--- src/rtl/mult_pkg.sv ---
`default_nettype none
// +--------------------------------------------------------------------------+
// | mult_pkg : shared widths, pipeline stage record and arbitration helpers  |
// | Rev 1.0                                                                  |
// +--------------------------------------------------------------------------+
package mult_pkg;

  localparam int MULT_W   = 28;
  localparam int PROD_W   = 56;
  localparam int MAX_NREQ = 8;
  localparam int MAX_IDW  = 3;
  // One row per multiplier bit plus the +1 that completes the negated top row.
  localparam int PP_ROWS  = MULT_W + 1;

  typedef struct packed {
    logic               valid;
    logic [MAX_IDW-1:0] id;
    logic               tc;
  } stage_t;

  function automatic logic [MAX_NREQ-1:0] rr_next(input logic [MAX_IDW-1:0]  ptr,
                                                  input logic [MAX_NREQ-1:0] req,
                                                  input int                  nreq);
    logic [MAX_NREQ-1:0] gnt;
    logic                found;
    logic [MAX_IDW-1:0]  idx;
    gnt   = '0;
    found = 1'b0;
    for (int k = 1; k <= MAX_NREQ; k++) begin
      if (k <= nreq) begin
        idx = MAX_IDW'((int'(ptr) + k) % nreq);
        if (!found && req[idx]) begin
          gnt[idx] = 1'b1;
          found    = 1'b1;
        end
      end
    end
    return gnt;
  endfunction

  function automatic int csa_rows(input int lvl);
    int n;
    n = PP_ROWS;
    for (int i = 0; i < lvl; i++) n = (n / 3) * 2 + (n % 3);
    return n;
  endfunction

  function automatic int csa_levels();
    int n;
    int lv;
    n  = PP_ROWS;
    lv = 0;
    while (n > 2) begin
      n  = (n / 3) * 2 + (n % 3);
      lv = lv + 1;
    end
    return lv;
  endfunction

endpackage
`default_nettype wire

--- src/rtl/mult_cs.sv ---
`default_nettype none
// +--------------------------------------------------------------------------+
// | mult_cs : 28x28 Wallace-tree multiplier, carry-save (sum/carry) output   |
// | Rev 1.0                                                                  |
// +--------------------------------------------------------------------------+
module mult_cs
  import mult_pkg::*;
(
  input  logic [MULT_W-1:0] a,
  input  logic [MULT_W-1:0] b,
  input  logic              tc,
  output logic [PROD_W-1:0] sum,
  output logic [PROD_W-1:0] carry
);

  localparam int NLVL = csa_levels();

  logic [PROD_W-1:0] a_ext;
  logic [PROD_W-1:0] tree [NLVL+1][PP_ROWS];

  always_comb begin
    int                n;
    int                g;
    logic [PROD_W-1:0] x;
    logic [PROD_W-1:0] y;
    logic [PROD_W-1:0] z;
    a_ext = tc ? {{(PROD_W-MULT_W){a[MULT_W-1]}}, a} : {{(PROD_W-MULT_W){1'b0}}, a};
    for (int l = 0; l <= NLVL; l++)
      for (int r = 0; r < PP_ROWS; r++) tree[l][r] = '0;
    for (int i = 0; i < MULT_W; i++)
      if (b[i]) tree[0][i] = a_ext << i;
    // Signed B weights its MSB by -2^27: add the one's complement row plus 1.
    if (tc && b[MULT_W-1]) begin
      tree[0][MULT_W-1] = ~(a_ext << (MULT_W-1));
      tree[0][MULT_W]   = PROD_W'(1);
    end
    for (int l = 1; l <= NLVL; l++) begin
      n = csa_rows(l-1);
      g = n / 3;
      for (int j = 0; j < PP_ROWS / 3; j++) begin
        if (j < g) begin
          x = tree[l-1][3*j];
          y = tree[l-1][3*j+1];
          z = tree[l-1][3*j+2];
          tree[l][2*j]   = x ^ y ^ z;
          tree[l][2*j+1] = ((x & y) | (x & z) | (y & z)) << 1;
        end
      end
      for (int r = 0; r < 2; r++)
        if (r < n % 3) tree[l][2*g+r] = tree[l-1][3*g+r];
    end
    sum   = tree[NLVL][0];
    carry = tree[NLVL][1];
  end

endmodule
`default_nettype wire

--- src/rtl/rr_arb.sv ---
`default_nettype none
// +--------------------------------------------------------------------------+
// | rr_arb : round-robin arbiter, pointer moves to the winner on handshake   |
// | Rev 1.0                                                                  |
// +--------------------------------------------------------------------------+
module rr_arb
  import mult_pkg::*;
#(
  parameter int NREQ = 4,
  parameter int IDW  = $clog2(NREQ)
) (
  input  logic            clk,
  input  logic            reset_n,
  input  logic            en,
  input  logic [NREQ-1:0] req,
  output logic [NREQ-1:0] gnt
);

  logic [IDW-1:0]      ptr_q;
  logic [IDW-1:0]      ptr_d;
  logic [MAX_NREQ-1:0] gnt_full;
  logic                unused_gnt;

  always_comb begin
    gnt_full = rr_next(MAX_IDW'(ptr_q), MAX_NREQ'(req), NREQ);
    gnt      = en ? gnt_full[NREQ-1:0] : '0;
    ptr_d    = ptr_q;
    for (int i = 0; i < NREQ; i++)
      if (gnt[i]) ptr_d = IDW'(i);
  end

  assign unused_gnt = ^(gnt_full >> NREQ);

  always_ff @(posedge clk) begin
    if (!reset_n) ptr_q <= IDW'(NREQ-1);
    else          ptr_q <= ptr_d;
  end

endmodule
`default_nettype wire

--- src/rtl/mult_share_arb.sv ---
`default_nettype none
// +--------------------------------------------------------------------------+
// | mult_share_arb : one shared 28x28 multiplier, RR-arbitrated, 3 stages    |
// | Rev 1.0                                                                  |
// +--------------------------------------------------------------------------+
module mult_share_arb
  import mult_pkg::*;
#(
  parameter int NREQ = 4,
  parameter int IDW  = $clog2(NREQ)
) (
  input  logic                   clk,
  input  logic                   reset_n,
  input  logic [NREQ-1:0]        req_valid,
  output logic [NREQ-1:0]        req_ready,
  input  logic [NREQ*MULT_W-1:0] req_a,
  input  logic [NREQ*MULT_W-1:0] req_b,
  input  logic [NREQ-1:0]        req_tc,
  output logic                   rsp_valid,
  input  logic                   rsp_ready,
  output logic [IDW-1:0]         rsp_id,
  output logic [PROD_W-1:0]      rsp_product,
  output logic                   busy
);

  logic              adv;
  logic [NREQ-1:0]   gnt;
  logic [IDW-1:0]    gnt_idx;
  stage_t            s1_q, s1_d, s2_q, s2_d, s3_q, s3_d;
  logic [MULT_W-1:0] a_q, a_d, b_q, b_d;
  logic [PROD_W-1:0] sum_q, sum_d, carry_q, carry_d, prod_q, prod_d;
  logic [PROD_W-1:0] mc_sum, mc_carry;
  logic              unused_s3;

  rr_arb #(.NREQ(NREQ), .IDW(IDW)) u_arb (
    .clk     (clk),
    .reset_n (reset_n),
    .en      (adv),
    .req     (req_valid),
    .gnt     (gnt)
  );

  mult_cs u_mult (
    .a     (a_q),
    .b     (b_q),
    .tc    (s1_q.tc),
    .sum   (mc_sum),
    .carry (mc_carry)
  );

  // Whole pipe moves in lockstep; an empty slot still occupies its stage.
  always_comb begin
    adv     = !s3_q.valid || rsp_ready;
    gnt_idx = '0;
    for (int i = 0; i < NREQ; i++)
      if (gnt[i]) gnt_idx = IDW'(i);
    s1_d    = s1_q;
    s2_d    = s2_q;
    s3_d    = s3_q;
    a_d     = a_q;
    b_d     = b_q;
    sum_d   = sum_q;
    carry_d = carry_q;
    prod_d  = prod_q;
    if (adv) begin
      s1_d.valid = |gnt;
      s1_d.id    = MAX_IDW'(gnt_idx);
      s1_d.tc    = req_tc[gnt_idx];
      a_d        = req_a[int'(gnt_idx)*MULT_W +: MULT_W];
      b_d        = req_b[int'(gnt_idx)*MULT_W +: MULT_W];
      s2_d       = s1_q;
      sum_d      = mc_sum;
      carry_d    = mc_carry;
      s3_d       = s2_q;
      prod_d     = sum_q + carry_q;
    end
  end

  always_ff @(posedge clk) begin
    if (!reset_n) begin
      s1_q    <= '0;
      s2_q    <= '0;
      s3_q    <= '0;
      a_q     <= '0;
      b_q     <= '0;
      sum_q   <= '0;
      carry_q <= '0;
      prod_q  <= '0;
    end else begin
      s1_q    <= s1_d;
      s2_q    <= s2_d;
      s3_q    <= s3_d;
      a_q     <= a_d;
      b_q     <= b_d;
      sum_q   <= sum_d;
      carry_q <= carry_d;
      prod_q  <= prod_d;
    end
  end

  assign req_ready   = gnt;
  assign rsp_valid   = s3_q.valid;
  assign rsp_id      = s3_q.id[IDW-1:0];
  assign rsp_product = prod_q;
  assign busy        = s1_q.valid || s2_q.valid || s3_q.valid;
  assign unused_s3   = s3_q.tc ^ (^(s3_q.id >> IDW));

endmodule
`default_nettype wire

--- config.mk ---
export PLATFORM = asap7
export DESIGN_NAME = mult_share_arb
export DESIGN_NICKNAME = d
export VERILOG_FILES = /design/src/rtl/mult_pkg.sv /design/src/rtl/mult_cs.sv /design/src/rtl/rr_arb.sv /design/src/rtl/mult_share_arb.sv
export SDC_FILE = /design/constraint.sdc
export NUM_CORES = 2
export LEC_CHECK = 0
export ABC_AREA = 1
export BUFFER_PORTS_ARGS = -buffer_cell BUFx2_ASAP7_75t_R
export CELL_PAD_IN_SITES_DETAIL_PLACEMENT = 0
export CELL_PAD_IN_SITES_GLOBAL_PLACEMENT = 2
export CORE_UTILIZATION = 44
export CORNER = WC
export CTS_BUF_LIST = BUFx4_ASAP7_75t_R BUFx8_ASAP7_75t_R
export DETAILED_ROUTE_END_ITERATION = 8
export GPL_ROUTABILITY_DRIVEN = 1
export MAX_ROUTING_LAYER = M5
export PLACE_DENSITY = 0.95
export REMOVE_ABC_BUFFERS = 1
export SLEW_MARGIN = 15
export SYNTH_ARGS = -nofsm -noshare
export SYNTH_HDL_FRONTEND = slang
export SYNTH_HIERARCHICAL = 1
export SYNTH_MINIMUM_KEEP_SIZE = 0
export SYNTH_SLANG_ARGS = --single-unit
--- constraint.sdc ---
# times in ps, capacitances in fF
create_clock -name clk -period 2650 [get_ports clk]
set_input_delay 132.5 -clock clk [delete_from_list [all_inputs] [get_ports clk]]
set_output_delay 132.5 -clock clk [all_outputs]
set_load 0.5 [all_outputs]
# [Yosys cells after proc, flatten, opt, wreduce, memory -nomap -nowiden]
# Index checks and enable logic that the tools add are counted.
[word_totals] input_bits=235 word_cells=315 register_bits=235 output_inout_bits=64
[classes] reduce_logical=24 magnitude_cmp=9 n_addsub=5 muxes=62 bitwise=198 n_shift=2 mul=1
[ops] operator="$and A55 B55 Y55" n=81
[ops] operator="$xor A56 B56 Y56" n=54
[ops] operator="$or A55 B55 Y55" n=54
[ops] operator="$mux W56" n=29
[ops] operator="$mux W112" n=1
[ops] operator="$shiftx A112 B32 Y28" n=1
[ops] operator="$shiftx A112 B8 Y28" n=1
[ops] operator="$add A56 B56 Y56" n=1
[ops] operator="$not A56 Y56" n=1
[ops] operator="$mux W4" n=5
[ops] operator="$lt A3 B4 Y1 const B" n=4
[ops] operator="$mux W1" n=14
[ops] operator="$bmux W1 S3" n=4
[ops] operator="$demux W1 S3" n=4
[ops] operator="$ge A3 B1 Y1 const B" n=4
[ops] operator="$or A4 B4 Y4" n=3
[ops] operator="$reduce_or A2 Y1" n=5
[ops] operator="$logic_and A1 B1 Y1" n=8
[ops] operator="$mux W2" n=4
[ops] operator="$mul A2 B3 Y5 const B" n=1
[ops] operator="$add A2 B1 Y2 const B" n=2
[ops] operator="$add A2 B2 Y2 const B" n=2
[ops] operator="$and A1 B1 Y1 const A" n=4
[ops] operator="$logic_not A1 Y1" n=4
[ops] operator="other kinds (8)" n=10

# [Depth between registers and ports, before layout]
[depth] ltp_word=26 ltp_mapped=27 depth_no_buf=23

# [Modules after synthesis]
# Netlist, hierarchy kept.
[modules_own_cells] mod="mult_cs" cells_each=3156 seq_area_each_um2=0.000 area_each_um2=346.625 instances=1
[modules_own_cells] mod="mult_share_arb" cells_each=2111 seq_area_each_um2=68.234 area_each_um2=248.633 instances=1
[modules_own_cells] mod="rr_arb" cells_each=95 seq_area_each_um2=0.583 area_each_um2=11.110 instances=1

# [Worst setup path before layout]
# No wires, ideal clock.
[synth_timing] kind="register to register" from="register a_q[27]" to="register sum_q[55]" setup_ps=27.6 arrival_ps=1356.3 required_ps=2622.4 path_slack_ps=1266.2 path_stages_with_launch=27 path_cell_list="DFFHQNx1 > INVx1 > BUFx6f > BUFx3 > BUFx2 > BUFx2 > AND2x2 > NAND2x1 > FAx1 > INVx1 > AO21x1 > BUFx3 > INVx2 > FAx1 > INVx1 > FAx1 > FAx1 > XOR2x2 > FAx1 > XOR2x2 > INVx1 > AOI21x1 > NOR2x1 > OAI21x1 > NAND2x2 > OA211x2 > BUFx2"
[synth_between] elab_chain_cells=25 elab_cells_between_ends=215
[synth_lines] element="start: declaration" line_no="mult_share_arb.sv:30" text="logic [MULT_W-1:0] a_q, a_d, b_q, b_d;"
[synth_lines] element="start signal: assignment" line_no="mult_share_arb.sv:84" text="a_q <= '0;"
[synth_lines] element="start signal: assignment" line_no="mult_share_arb.sv:93" text="a_q <= a_d;"
[synth_lines] element="$mux W56 (*)" line_no="mult_cs.sv:27" text="a_ext = tc ? {{(PROD_W-MULT_W){a[MULT_W-1]}}, a} : {{(PROD_W-MULT_W){1'b0}}, a};"
[synth_lines] element="$mux W56" line_no="mult_cs.sv:31" text="if (b[i]) tree[0][i] = a_ext << i;"
[synth_lines] element="$and A55 B55 Y55" line_no="mult_cs.sv:46" text="tree[l][2*j+1] = ((x & y) | (x & z) | (y & z)) << 1;"
[synth_lines] element="$or A55 B55 Y55 (2 in series)" line_no="mult_cs.sv:46"
[synth_lines] element="$and A55 B55 Y55" line_no="mult_cs.sv:46"
[synth_lines] element="$or A55 B55 Y55 (2 in series)" line_no="mult_cs.sv:46"
[synth_lines] element="$and A55 B55 Y55" line_no="mult_cs.sv:46"
[synth_lines] element="$or A55 B55 Y55 (2 in series)" line_no="mult_cs.sv:46"
[synth_lines] element="[3 not listed]"
[synth_lines] element="$and A55 B55 Y55" line_no="mult_cs.sv:46"
[synth_lines] element="$or A55 B55 Y55 (2 in series)" line_no="mult_cs.sv:46"
[synth_lines] element="$and A55 B55 Y55" line_no="mult_cs.sv:46"
[synth_lines] element="$or A55 B55 Y55 (2 in series)" line_no="mult_cs.sv:46"
[synth_lines] element="$and A55 B55 Y55" line_no="mult_cs.sv:46"
[synth_lines] element="$or A55 B55 Y55 (2 in series)" line_no="mult_cs.sv:46"
[synth_lines] element="$xor A56 B56 Y56 (*) (2 in series)" line_no="mult_cs.sv:45" text="tree[l][2*j] = x ^ y ^ z;"
[synth_lines] element="via mc_sum[55]" line_no="mult_share_arb.sv:32" text="logic [PROD_W-1:0] mc_sum, mc_carry;"
[synth_lines] element="end signal: assignment" line_no="mult_share_arb.sv:95" text="sum_q <= sum_d;"
[synth_lines] element="end: declaration" line_no="mult_share_arb.sv:31" text="logic [PROD_W-1:0] sum_q, sum_d, carry_q, carry_d, prod_q, prod_d;"
# Mark *: on every way through the listed nets, which the timed path passes. The rest lies on a longest branch.
# A chain may end at the register's enable or synchronous reset.

# [Worst setup path after layout]
# Same ends and word-level chain as after synthesis.

==> results.ini <==
[synthesis]
synthDominantAreaCellType=FAx1_ASAP7_75t_R
netlist_area_um2=606.4
synth.yosys.seq_area_share=0.1135
async_reset_ff_frac=0
number_of_distinct_standard_cells_referenced_by_the_synthesized_netlist=44
synth_compound_area_frac=0.1861
synth.most_common_cell=INVx1_ASAP7_75t_R
synth_adder_area_share=0.2559
synth.area.top_cells=FAx1_ASAP7_75t_R, DFFHQNx1_ASAP7_75t_R, NAND2x1_ASAP7_75t_R
synthesis.instances=5362
ys_flop_type=DFFHQNx1_ASAP7_75t_R
yosys_warnings=34
yosys.area_share.simple=0.2464
syn_area_per_cell_um2=0.1131
synth_comb_area_leader=adder cells
synth.top_cells.by_count=INVx1_ASAP7_75t_R, FAx1_ASAP7_75t_R, NAND2x1_ASAP7_75t_R, AND2x2_ASAP7_75t_R, BUFx2_ASAP7_75t_R
yosysTopAreaCellShare=0.2542
ys_ff_latch=236
synthXorXnorAreaFrac=0.07336

[worst_setup_path]
critical_path.endpoint_type=flip-flop
timing.critical_path.max_delay_family=adder cells
crit_path_max_fanout=16
reg2regPathDepth=20
cp_num_buf_inv=5
timing.critical_path.cells=INVx2, AND2x2, NAND2x1, FAx1, INVx1, AO21x1, INVx2, FAx1, INVx1, FAx1, FAx1, XOR2x2, FAx1, XOR2x2, INVx1, AOI21x1, NOR2x1, OAI21x1, NAND2x2, OA211x2
cp.arrival_ps=1471
regToRegSetupSlack_ps=1278
crit_path_max_incr_delay_ps=198
regToRegStartpoint=a_q[27]
worstSetupEndpoint=sum_q[55]
start_kind=flip-flop
type_of_the_worst_setup_path=flip-flop to flip-flop
timing_startpoint_of_the_critical_path=a_q[27]
timing.critical_path.slowest_stage_cell=FAx1_ASAP7_75t_R
timing.critical_path.required_ps=2749
r2r_end=sum_q[55]
cpMostUsedCell=FAx1_ASAP7_75t_R
cp.depth=20

[clock_network]
post_cts.resized_instances=0
cts.clk_slew.worst_paths_ps=25
clock_tree.buffer_depth=3
tritoncts=done
cts.hold.buffers_added=0
cts.htree.levels=2
cts_root_buffer=BUFx8_ASAP7_75t_R
clock_sinks=236
cts_made_buffers=36
cts.repair_timing.setup_buffer_count=0
worst_skew_pair.late_latency_ps=130

[place]
setup_ws_pre_cts_ps=1266
place_hpwl_mm=11.48
port-buffer-count=298
finalWeightedCongestion=0.6749
dpl_cell_area_um2=616.5

[outcome]
outcome=finished clean

[cells_and_area]
postLayoutCoreUtil=0.4570
n_antenna_cell=0
nets=6384
areaGrowthSynthToFinish_pct=3.268
drive_gt1_frac=0.3272
postLayoutCellArea_um2=626.2

[timing]
fin_crit_ps=1372
slew_viol_final=0
slew-limit-headroom=0.1870
fin_hold_ws_ps=55.72
hold_fails_final_rpt=0
setup_viol=0
timing_worst_slew_pin_value_ps=260.2
rsz0062_at_grt=no
setup_slack_after_layout_ps=1278
max_freq_mhz=728.6
min_period_over_period=0.5179
skew_ps=14.70

[job]
drv.max_cap_violation_count=0

[die]
starting_density_of_the_core=0.4425
die_h_um=39.12
dieArea_mm2=0.001531
top_level_ports=299
std_cell_rows=137
placeable_area_mm2=0.001370
fp.dieW_um=39.12

[grt]
first_global_vias=38730
grt_overflow_total=0
grt_start_max_net_pins=94
grt_pass1_wl_mm=21.21
global_route.usage.total=0.1399

[hold_path]
hp-start=req_a[37]
min-delay-path-class=primary input to flip-flop

[detailed_routing]
vias_per_cell=7.002
drc=0
drt_pass1_iterations=4
detailed_route_iter0_violations=1026
ant_nets=0
detail_route.wl_per_cell_um=2.327
vias=40340
route.final.wire_length_mm=13.40

tightest hold or removal path, delay by kind of cell:
family,cells,cell delay (ps)
simple gates,2,36
buf+inv,1,24
compound gates,1,14
logic make-up (layout without fill, tap and decap cells):
| kind of cell | count (synthesis) | after routing |
|---|---|---|
| other cells | 1 | 2 |
| flops | 236 | 236 |
| compound gates | 1030 | 1030 |
| buf+inv | 1446 | 1501 |
| fa+ha+maj | 763 | 763 |
| xor+xnor | 276 | 276 |
| simple gates | 1610 | 1610 |
state kept, by name, indices dropped and copies added, names as in the netlist:
signal and cells:
carry_q 56, rsp_product 56, sum_q 56, a_q 28, b_q 28, s1_q 4, s2_q 3, rsp_id 2
u_arb/ptr_q 2, rsp_valid 1
worst min path at each step:
stage | to | depth (start not counted)
after detailed placement | rsp_product[47] | 2
after floorplan | a_q[11] | 2
after global routing | a_q[9] | 4
after global placement | b_q[5] | 2
final | a_q[9] | 4
after CTS | a_q[9] | 4
final cells by class:
type | instances | area, um2
fill | 7259 | 744.1
multi-input combinational | 3679 | 461.9
sequential | 236 | 68.82
inverter | 1065 | 47.81
timing repair buffer | 374 | 27.86
tap | 343 | 10.00
clock buffer | 50 | 8.238
clock inverter | 12 | 1.473
tie | 2 | 0.08748
metal layers:
layer | vias to the layer above | global-route usage | wire [um] | share of wire
M7 | - | - | 0 | 0
M6 | 0 | - | 0 | 0
M5 | 0 | 0.01434 | 245 | 0.018
M4 | 181 | 0.03135 | 1550 | 0.12
M3 | 2310 | 0.2130 | 6499 | 0.48
M2 | 23330 | 0.2660 | 5109 | 0.38
M1 | 14520 | - | - | -
placed cells by master, fill, tap and decap left out, drive strengths merged, types with 24 or more instances in the layout:
| cell type | instances |
|---|---|
| FA | 755 |
| OAI21 | 168 |
| AOI21 | 272 |
| OR2 | 30 |
| NAND2 | 693 |
| XNOR2 | 104 |
| NOR2 | 351 |
| OA22 | 24 |
| XOR2 | 172 |
| OA21 | 302 |
| OR3 | 37 |
| BUF | 424 |
| OA211 | 119 |
| INV | 1075 |
| AND2 | 434 |
| NAND3 | 31 |
| AO21 | 130 |
| DFFHQN | 236 |
metrics by stage:
step	instances	setup TNS [ps]
finish	5761	0
global route	5761	0
CTS	5761	0
detailed placement	5699	0
global placement	5697	0
floorplan	4982	-126741
Power is not shown: default switching activity piles up to over one toggle a cycle in this logic, so the estimate is an artifact.
